### src/rtl/cam_pixel_pack.sv
// Camera byte-stream to RGB565 pixel packer with frame/line bookkeeping.
// Frames are streamed only when capture is requested at a frame boundary; malformed lines are flagged.
module cam_pixel_pack #(
  parameter int H_ACTIVE = 480,
  parameter int V_ACTIVE = 272
) (
  input  logic        CLK,
  input  logic        RSTn,
  input  logic        CAPTURE,
  input  logic        CAM_VSYNC,
  input  logic        CAM_HREF,
  input  logic        CAM_VALID,
  input  logic [7:0]  CAM_DATA,
  output logic        EN,
  output logic        H_sync,
  output logic        V_sync,
  output logic [15:0] DATA_out,
  output logic        FRAME_DONE,
  output logic        LINE_ERR
);

  localparam int XW = $clog2(H_ACTIVE + 1);
  localparam int YW = $clog2(V_ACTIVE + 1);
  localparam logic [XW-1:0] X_MAX  = XW'(H_ACTIVE);
  localparam logic [YW-1:0] Y_MAX  = YW'(V_ACTIVE);
  localparam logic [YW-1:0] Y_LAST = YW'(V_ACTIVE - 1);

  typedef enum logic [1:0] {IDLE, ARM, ACTIVE} state_t;

  state_t        r_state;
  logic          r_phase;
  logic          r_x_ovf;
  logic [7:0]    r_hi;
  logic [XW-1:0] r_x;
  logic [YW-1:0] r_y;

  logic w_vsync_rise;
  logic w_href_fall;
  logic w_byte;
  logic w_active;

  // H_sync/V_sync double as the registered copies used for edge detection.
  assign w_vsync_rise = CAM_VSYNC & ~V_sync;
  assign w_href_fall  = ~CAM_HREF & H_sync;
  assign w_byte       = CAM_VALID & CAM_HREF;
  assign w_active     = (r_state == ACTIVE);

  always_ff @(posedge CLK or negedge RSTn) begin
    if (!RSTn) begin
      r_state    <= IDLE;
      r_phase    <= 1'b0;
      r_x_ovf    <= 1'b0;
      r_hi       <= 8'h00;
      r_x        <= '0;
      r_y        <= '0;
      EN         <= 1'b0;
      H_sync     <= 1'b0;
      V_sync     <= 1'b0;
      DATA_out   <= 16'h0000;
      FRAME_DONE <= 1'b0;
      LINE_ERR   <= 1'b0;
    end else begin
      H_sync     <= CAM_HREF;
      V_sync     <= CAM_VSYNC;
      EN         <= 1'b0;
      FRAME_DONE <= 1'b0;
      LINE_ERR   <= 1'b0;

      // Capture requests only take effect on a frame boundary; a running frame always completes.
      case (r_state)
        IDLE:    if (CAPTURE) r_state <= ARM;
        ARM: begin
          if (!CAPTURE)          r_state <= IDLE;
          else if (w_vsync_rise) r_state <= ACTIVE;
        end
        ACTIVE:  if (w_vsync_rise && !CAPTURE) r_state <= IDLE;
        default: r_state <= IDLE;
      endcase

      if (w_vsync_rise) begin
        r_phase <= 1'b0;
        r_x_ovf <= 1'b0;
        r_x     <= '0;
        r_y     <= '0;
      end else if (w_byte) begin
        r_phase <= ~r_phase;
        if (!r_phase) begin
          r_hi <= CAM_DATA;
        end else if (r_x == X_MAX) begin
          r_x_ovf <= 1'b1;
        end else begin
          r_x <= r_x + 1'b1;
          if (w_active && r_y != Y_MAX) begin
            EN       <= 1'b1;
            DATA_out <= {r_hi, CAM_DATA};
          end
        end
      end else if (!CAM_HREF) begin
        r_phase <= 1'b0;
        // Overflow is tracked separately because the column count saturates at a full line.
        if (w_href_fall) begin
          r_x     <= '0;
          r_x_ovf <= 1'b0;
          if (r_x != '0 && r_y != Y_MAX) r_y <= r_y + 1'b1;
          LINE_ERR   <= w_active && (r_phase || r_x != X_MAX || r_x_ovf);
          FRAME_DONE <= w_active && r_x != '0 && r_y == Y_LAST;
        end
      end
    end
  end

endmodule

### config.mk
export PLATFORM = ihp-sg13g2
export DESIGN_NAME = cam_pixel_pack
export DESIGN_NICKNAME = d
export VERILOG_FILES = /design/src/rtl/cam_pixel_pack.sv
export SDC_FILE = /design/constraint.sdc
export NUM_CORES = 1
export LEC_CHECK = 0
export ABC_AREA = 1
export BUFFER_PORTS_ARGS = -buffer_cell sg13g2_buf_2
export CORE_UTILIZATION = 50
export DETAILED_ROUTE_END_ITERATION = 6
export MAX_ROUTING_LAYER = Metal4
export PLACE_DENSITY = 0.71
export SYNTH_ARGS = -nofsm -noshare
export SYNTH_HDL_FRONTEND = slang
export SYNTH_SLANG_ARGS = --single-unit
### constraint.sdc
create_clock -name CLK -period 1.4 [get_ports CLK]
set_input_delay 0.14 -clock CLK [delete_from_list [all_inputs] [get_ports CLK]]
set_output_delay 0.14 -clock CLK [all_outputs]
set_load 0.02 [all_outputs]
==> impl_metrics.json, run 1 <==
{
  "status": "finished, final reports clean",
  "path_cells": "nor2b_2, nor2_2, buf_1, nand2_2, o21ai_1, nor3_1, nand3_1, o21ai_1",
  "place_inst": 311,
  "ys_seq_area_frac": 0.601,
  "vias": 1833,
  "syn_nets": 274,
  "clk_latency_ns": 0.24,
  "crit_path_frequent_cell": "o21ai_1",
  "powerDensity_nw_per_um2": 620,
  "power_switching_mw": 0.503,
  "finalHoldViolations": 0,
  "hold_class": "primary input to register",
  "switching_share": 0.169,
  "leakage_nw": 212,
  "num-nets-final": 340,
  "cts-root-buf": "buf_4",
  "path_max_fanout": 6,
  "die_x_um": 126,
  "fmax_ghz": 0.820,
  "drc": 0,
  "crit_family": "simple AND/OR/NAND/NOR gates",
  "tightest_slew_ns": 0.314,
  "critPathSlowestCell": "nor3_1",
  "top_level_ports": 35,
  "cp-end-kind": "register",
  "pwr-share-clk": 0.187,
  "cp_data_arrival_time_ns": 1.33,
  "numCtsBuffers": 9,
  "gp_congestion": 0.602,
  "fin_crit_sh": 0.872,
  "finalSetupViolCount": 0,
  "n_tap_cell": 0,
  "finalNonFillerCells": 329,
  "nFillCells": 432,
  "period_minus_slack_ns": 1.22,
  "die_height_um": 126,
  "ir_worst_vdd_uv": 5660,
  "seqPwrFrac": 0.726,
  "finalClockSkew_ns": 0.00406,
  "drv_fanout": 0,
  "ys.warnings.count": 1,
  "cap_violations": 0,
  "viasPerCell": 5.57,
  "cts_tree": "built",
  "setup_slack_ns": 0.180,
  "dp_slack_ns": 0.100,
  "cts-htree-levels": 3,
  "critical-path-max-stage-delay_ns": 0.28,
  "grt_pass1_vias": 1810,
  "core-area_um2": 7890,
  "start_kind": "register",
  "drive_gt1_frac": 0.155,
  "antenna_left": 0,
  "rsz0062_at_grt": "no",
  "path_class": "register to register",
  "design_area_um2": 4800,
  "wl_um": 6530,
  "wl_per_cell_um": 19.8,
  "gr-total-overflow": 0,
  "cts.sinks": 51,
  "cts_resized": 0,
  "start_util": 0.527,
  "maxSlewHeadroom": 0.875,
  "ys_ff_latch": 51,
  "synthCells": 260,
  "areaGrowthSynthToFinish_pct": 15.5,
  "globalRouteTotalUtil": 0.0841,
  "setup_tns_ns": 0,
  "yosys.cell_types.count": 20,
  "dieArea_um2": 15900,
  "cts_max_path_buffers": 2,
  "p_int_mw": 2.47,
  "n_antenna_cell": 0,
  "worstSetupStartpoint": "V_sync$_DFF_PN0_",
  "antenna_found_initial": 0,
  "power.share.combinational": 0.087,
  "clk_pin_slew_ns": 0.05,
  "num_rows": 23,
  "cp.required_ns": 1.51,
  "place_hpwl_um": 5100,
  "crit_buf_inv": 1,
  "r2r-start": "V_sync$_DFF_PN0_",
  "avgSynthCellArea_um2": 16.0,
  "hold_start": "CAPTURE",
  "grt_max_degree": 9,
  "drt-initial-drc-count": 95,
  "grt_pass1_wl_um": 10500,
  "place_area_um2": 4590,
  "synth_area_um2": 4150,
  "firstDrtPassIters": 4,
  "io_buffer_count": 34,
  "finalMaxSlewViolations": 0
}
path summary, 6_finish.rpt:
kind	to	slack, ns	cells after the start
max	r_x[1]$_DFFE_PN0P_	0.18	8
min reg2reg	DATA_out[3]$_DFFE_PN0P_	0.29	2
max in group asynchronous	r_hi[3]$_DFFE_PN0P_	0.85	3
max reg2reg	r_x[1]$_DFFE_PN0P_	0.18	8
min in group asynchronous	r_hi[7]$_DFFE_PN0P_	0.11	1
min	r_state[0]$_DFFE_PN0P_	0.06	3
cell type report:
class	count	area [um^2]	share of cell area
clock buffers	9	131	0.0272
clock inverters	5	27.2	0.00567
inverters	38	207	0.0431
multi-input cells	164	1390	0.289
flip-flops and latches	51	2500	0.520
repair buffers	62	548	0.114
power by group through the flow:
| stage | registers (mW) | logic, mW | clock network (mW) |
|---|---|---|---|
| 2_1_floorplan | 2.21 | 0.112 | 0 |
| 3_3_place_gp | 2.19 | 0.252 | 0 |
| 3_5_place_dp | 2.19 | 0.259 | 0 |
| 4_1_cts | 2.16 | 0.261 | 0.576 |
| 5_1_grt | 2.17 | 0.290 | 0.633 |
| 6_report | 2.16 | 0.259 | 0.557 |
state kept, by name (all words and copies together) (netlist names):
| signal | count |
|---|---|
| r_x | 9 |
| LINE_ERR | 1 |
| FRAME_DONE | 1 |
| r_x_ovf | 1 |
| r_y | 9 |
| r_state | 2 |
| V_sync | 1 |
| r_hi | 8 |
| DATA_out | 16 |
| r_phase | 1 |
| H_sync | 1 |
| EN | 1 |
worst reg2reg max path, stage delays in order, from the launching register on:
cell and delay [ns]:
dfrbpq_1 0.21, nor2b_2 0.07, nor2_2 0.04, buf_1 0.12, nand2_2 0.06, o21ai_1 0.10
nor3_1 0.28, nand3_1 0.15, o21ai_1 0.06
cell families after synthesis:
logic type      Yosys count  synth area share
simple gates            122             0.241
flops                    51             0.601
buf+inv                  45            0.0642
compound gates           42            0.0934
cell usage in the layout (no fill, tap or decap):
cell,instances
nand2b_1,5
nor2b_1,10
nand4_1,3
a21oi_1,8
nand3b_1,3
o21ai_1,32
dlygate4sd3_1,2
buf_1,22
nand2_1,51
nor2b_2,1
inv_1,43
nand2_2,1
nor3_1,13
buf_4,11
nor2_1,21
nand3_1,12
nor2_2,1
buf_2,36
dfrbpq_1,51
a22oi_1,1
a21oi_2,1
nor4_1,1
per-stage QoR:
step            util  hold WS [ns]  total power, mW
2_1_floorplan      -         0.172             2.33
3_3_place_gp   0.582         0.248             2.44
3_5_place_dp   0.582         0.250             2.45
4_1_cts        0.604       0.00175             3.00
5_1_grt        0.609        0.0547             3.09
6_report       0.609        0.0625             2.98
layer usage:
metal,GRT usage,wire length (um)
Metal2,0.159,3660
Metal3,0.0910,2820
Metal4,0,49
Metal5,-,0
cell usage after synthesis (all sizes together):
cell type   n  area, um^2
nand3      12         109
nand2      52         381
a21oi       9        87.1
dfrbpq     51        2500
nor3       13         118
nor4        1        10.9
nor2b      11         103
a22oi       1        10.8
nand2b      5        45.4
buf         7        59.9
nand3b      3        38.1
inv        38         207
nand4       3        32.7
nor2       22         163
o21ai      32         290
what timing repair did:
item | in CTS | in global routing
hold endpoints to repair | 1 | 1
setup buffers | 0 | 2
hold buffers | 1 | 1
setup endpoints to repair | 0 | 12
Power figures use the tool's default switching activity.
==> run 2: changes to the inputs <==
--- a/config.mk
+++ b/config.mk
@@ -9,6 +9,7 @@
 export BUFFER_PORTS_ARGS = -buffer_cell sg13g2_buf_2
 export CORE_UTILIZATION = 50
 export DETAILED_ROUTE_END_ITERATION = 6
+export GPL_TIMING_DRIVEN = 0
 export MAX_ROUTING_LAYER = Metal4
 export PLACE_DENSITY = 0.71
 export SYNTH_ARGS = -nofsm -noshare
==> impl_metrics.json, run 2 (same netlist as run 1, synthesis figures left out) <==
{
  "status": "finished, final reports clean",
  "largest_reg_flops": 16,
  "drive_gt1_frac": 0.180,
  "path_max_fanout": 8,
  "grt_pass1_vias": 1925,
  "finalMaxSlewViolations": 0,
  "die_height_um": 126,
  "antenna_found_initial": 0,
  "r2r-start": "r_y[8]$_DFFE_PN0P_",
  "grt_pass1_wl_um": 11100,
  "start_kind": "register",
  "tightest_slew_ns": 0.245,
  "dp_slack_ns": -0.0415,
  "drc": 0,
  "powerDensity_nw_per_um2": 624,
  "wl_um": 6900,
  "n_antenna_cell": 0,
  "utilization": 0.606,
  "rsz0062_at_grt": "no",
  "ir_worst_vdd_uv": 5000,
  "place_hpwl_um": 5350,
  "cts-htree-levels": 3,
  "viasPerCell": 5.60,
  "start_util": 0.527,
  "top_level_ports": 35,
  "finalHoldViolations": 0,
  "core-area_um2": 7890,
  "dieArea_um2": 15900,
  "cap_violations": 0,
  "finalSetupViolCount": 0,
  "cts_tree": "built",
  "cts.sinks": 51,
  "fmax_ghz": 0.790,
  "leakage_nw": 210,
  "num-nets-final": 338,
  "clk_latency_ns": 0.23,
  "hold_start": "CAM_VSYNC",
  "finalClockSkew_ns": 0.00455,
  "period_minus_slack_ns": 1.27,
  "largest_register": "DATA_out",
  "path_class": "register to register",
  "antenna_left": 0,
  "die_x_um": 126,
  "clk_pin_slew_ns": 0.05,
  "route.metal4.wl_um": 37,
  "drv_fanout": 0,
  "io_buffer_count": 34,
  "cp-end-kind": "register",
  "vias": 1831,
  "setup_slack_ns": 0.134,
  "reg_top3": "DATA_out (16), r_x (9), r_y (9)",
  "wl_per_cell_um": 21.1,
  "design_area_um2": 4780,
  "drt-initial-drc-count": 57,
  "hold_class": "primary input to register",
  "fin_crit_sh": 0.904,
  "gr-total-overflow": 0,
  "worstSetupStartpoint": "r_y[8]$_DFFE_PN0P_",
  "wl_metal2_um": 3810,
  "cp_data_arrival_time_ns": 1.38,
  "cts_max_path_buffers": 2,
  "maxSlewHeadroom": 0.902,
  "numCtsBuffers": 9,
  "final_cell_mix": "dfrbpq_1 (51), nand2_1 (51), buf_2 (44)",
  "wl_metal3_um": 3050,
  "n_tap_cell": 0,
  "grt_max_degree": 9,
  "cts-root-buf": "buf_4",
  "globalRouteTotalUtil": 0.0870,
  "gp_congestion": 0.600,
  "areaGrowthSynthToFinish_pct": 15.1,
  "num_rows": 23,
  "firstDrtPassIters": 4,
  "place_area_um2": 4590,
  "cp.required_ns": 1.51
}
## run 2: cell count changes in the layout (fill, tap and decap cells not counted)
cell	delta
buf_1	-6
buf_2	+8
buf_4	-2
nor3_2	+2
dlygate4sd3_1	-2
nor3_1	-2
## run 2: layer usage
metal | up-vias | track usage | share of wire
Metal5 | - | - | 0
Metal4 | 0 | 0 | 0.0054
Metal3 | 15 | 0.102 | 0.44
Metal2 | 816 | 0.155 | 0.55
Metal1 | 1000 | - | -
## run 2: power breakdown
group	switching, mW	total [mW]	internal, mW
Clock	0.313	0.561	0.248
Combinational	0.158	0.263	0.105
Sequential	0.0385	2.16	2.12
Total	0.510	2.98	2.47
## run 2: area by class of cell
type / instances / area (um^2)
fill: 447 / 3100
multi-input combinational: 164 / 1400
inverter: 38 / 207
buffer: 7 / 59.9
clock inverter: 5 / 27.2
sequential: 51 / 2500
timing repair buffer: 53 / 455
clock buffer: 9 / 131
## run 2: worst max-delay path: stages, from the launching register on
cell,delay (ns)
dfrbpq_1,0.21
inv_1,0.06
nor4_1,0.21
nand2_1,0.12
nand4_1,0.06
buf_2,0.11
buf_2,0.10
buf_1,0.19
o21ai_1,0.09
## run 2: through the flow
step           TNS, ns  hold WS [ns]  total power, mW  std cells
3_3_place_gp         0         0.255             2.43        294
4_1_cts              0        0.0127             3.00        325
3_5_place_dp   -0.0946         0.257             2.45        311
6_report             0        0.0109             2.98        327
2_1_floorplan        0         0.172             2.33        260
5_1_grt              0       0.00286             3.08        327
## run 2: what timing repair did
item,4_1_cts,5_1_grt
endpoints found under the hold margin,0,0
gates resized for setup,0,7
setup buffers,0,2
hold buffers,0,0
endpoints found under the setup margin,0,30
## run 2: path summary, 6_finish.rpt
path	end	slack, ns	depth (start not counted)
max	DATA_out[8]$_DFFE_PN0P_	0.13	8
min	V_sync$_DFF_PN0_	0.01	1
max reg2reg	DATA_out[8]$_DFFE_PN0P_	0.13	8
min reg2reg	r_x_ovf$_DFFE_PN0P_	0.29	2
max in group asynchronous	DATA_out[0]$_DFFE_PN0P_	0.66	4
min in group asynchronous	r_x[6]$_DFFE_PN0P_	0.36	3
==> run 3: changes to the inputs <==
--- a/config.mk
+++ b/config.mk
@@ -12,6 +12,7 @@
 export GPL_TIMING_DRIVEN = 0
 export MAX_ROUTING_LAYER = Metal4
 export PLACE_DENSITY = 0.71
+export SKIP_CTS_REPAIR_TIMING = 1
 export SYNTH_ARGS = -nofsm -noshare
 export SYNTH_HDL_FRONTEND = slang
 export SYNTH_SLANG_ARGS = --single-unit
==> constraint.sdc (replaced) <==
create_clock -name CLK -period 1.57 [get_ports CLK]
set_input_delay 0.157 -clock CLK [delete_from_list [all_inputs] [get_ports CLK]]
set_output_delay 0.157 -clock CLK [all_outputs]
set_load 0.02 [all_outputs]
==> impl_metrics.json, run 3 (same netlist as run 1, synthesis figures left out) <==
{
  "reg_top3": "DATA_out (16), r_x (9), r_y (9)",
  "wl_um": 6820,
  "firstDrtPassIters": 4,
  "cts_tree": "built",
  "cts_max_path_buffers": 2,
  "wl_metal3_um": 3060,
  "drt-initial-drc-count": 54,
  "reg2reg_depth": 8,
  "fin_crit_sh": 0.874,
  "tightest_slew_ns": 0.323,
  "finalSetupViolCount": 0,
  "switching_share": 0.171,
  "r2r-start": "V_sync$_DFF_PN0_",
  "cts.sinks": 51,
  "reg2reg_to": "r_x[1]$_DFFE_PN0P_",
  "num_rows": 23,
  "place_hpwl_um": 5350,
  "design_area_um2": 4740,
  "grt_pass1_vias": 1925,
  "cts-htree-levels": 3,
  "setup_tns_ns": 0,
  "nFillCells": 453,
  "n_antenna_cell": 0,
  "seqPwrFrac": 0.725,
  "place_inst": 311,
  "place_area_um2": 4590,
  "die_height_um": 126,
  "finalMaxSlewViolations": 0,
  "path_max_fanout": 8,
  "cp-end-kind": "register",
  "path_class": "register to register",
  "cp.required_ns": 1.67,
  "globalRouteTotalUtil": 0.0870,
  "rsz0062_at_grt": "no",
  "finalClockSkew_ns": 0.00388,
  "rrSetupSlack_ns": 0.20,
  "power_switching_mw": 0.453,
  "status": "finished, final reports clean",
  "drive_gt1_frac": 0.160,
  "wl_metal2_um": 3710,
  "pwr-share-clk": 0.188,
  "final_cell_mix": "dfrbpq_1 (51), nand2_1 (51), inv_1 (43)",
  "maxSlewHeadroom": 0.871,
  "wl_per_cell_um": 21.0,
  "hold_class": "primary input to register",
  "largest_register": "DATA_out",
  "setup_slack_ns": 0.197,
  "drv_fanout": 0,
  "finalHoldViolations": 0,
  "num-nets-final": 336,
  "fmax_ghz": 0.728,
  "grt_max_degree": 9,
  "ir_worst_vdd_uv": 4440,
  "io_buffer_count": 34,
  "areaGrowthSynthToFinish_pct": 14.2,
  "largest_reg_flops": 16,
  "cp_data_arrival_time_ns": 1.47,
  "dp_slack_ns": 0.111,
  "n_tap_cell": 0,
  "start_util": 0.527,
  "p_int_mw": 2.20,
  "regArea_um2": 2500,
  "core-area_um2": 7890,
  "hold_end": "V_sync$_DFF_PN0_",
  "gr-total-overflow": 0,
  "gp_congestion": 0.600,
  "holdWs_ns": 0.0297,
  "powerDensity_nw_per_um2": 559,
  "cap_violations": 0,
  "clk_latency_ns": 0.23,
  "drc": 0,
  "dieArea_um2": 15900,
  "power.share.combinational": 0.086,
  "route.metal4.wl_um": 47,
  "clk_pin_slew_ns": 0.05,
  "period_minus_slack_ns": 1.37,
  "finalNonFillerCells": 325,
  "leakage_nw": 211,
  "numCtsBuffers": 9,
  "multi_input_area_um2": 1390,
  "start_kind": "register",
  "grt_pass1_wl_um": 11100,
  "top_level_ports": 35,
  "hold_start": "CAM_VSYNC",
  "hold-path-cell-count": 1,
  "antenna_found_initial": 0,
  "die_x_um": 126,
  "antenna_left": 0,
  "cts-root-buf": "buf_4",
  "viasPerCell": 5.53,
  "vias": 1797
}
## run 3: area by class of cell
class	instances	share of cell area
buffer	7	0.0126
clock buffer	9	0.0275
clock inverter	5	0.00574
inverter	38	0.0436
multi-input combinational	164	0.293
sequential	51	0.527
timing repair buffer	51	0.0910
## run 3: worst max path at each step
stage	startpoint	to	slack, ns
after floorplan	V_sync$_DFF_PN0_	r_x[1]$_DFFE_PN0P_	0.53
after global placement	CAM_VSYNC	r_x[2]$_DFFE_PN0P_	0.28
after detailed placement	CAM_VSYNC	r_x[1]$_DFFE_PN0P_	0.11
after CTS	r_x[0]$_DFFE_PN0P_	DATA_out[11]$_DFFE_PN0P_	0.18
after global routing	V_sync$_DFF_PN0_	r_x[1]$_DFFE_PN0P_	0.03
final	V_sync$_DFF_PN0_	r_x[1]$_DFFE_PN0P_	0.20
## run 3: critical path, stage by stage (launching register included)
cell      delay [ns]
dfrbpq_1        0.20
nor2b_2         0.08
nor2_2          0.09
nand2_2         0.05
buf_1           0.17
o21ai_1         0.15
nor3_1          0.30
nand3_1         0.15
o21ai_1         0.06
## run 3: power groups by stage
stage / Sequential [mW] / Clock [mW] / Combinational (mW)
6_report: 1.92 / 0.500 / 0.229
5_1_grt: 1.93 / 0.557 / 0.258
4_1_cts: 1.92 / 0.514 / 0.234
3_5_place_dp: 1.95 / 0 / 0.234
3_3_place_gp: 1.95 / 0 / 0.219
2_1_floorplan: 1.97 / 0 / 0.0996
## run 3: layer usage
metal / vias to the layer above / GRT usage / part of all wire
Metal5: - / - / 0
Metal4: 0 / 0 / 0.0069
Metal3: 13 / 0.102 / 0.45
Metal2: 787 / 0.155 / 0.54
Metal1: 997 / - / -
## run 3: per-stage QoR
| stage | total power, mW | util |
|---|---|---|
| CTS | 2.67 | 0.602 |
| floorplan | 2.07 | - |
| global route | 2.74 | 0.602 |
| detailed placement | 2.18 | 0.582 |
| global placement | 2.17 | 0.566 |
| finish | 2.65 | 0.602 |
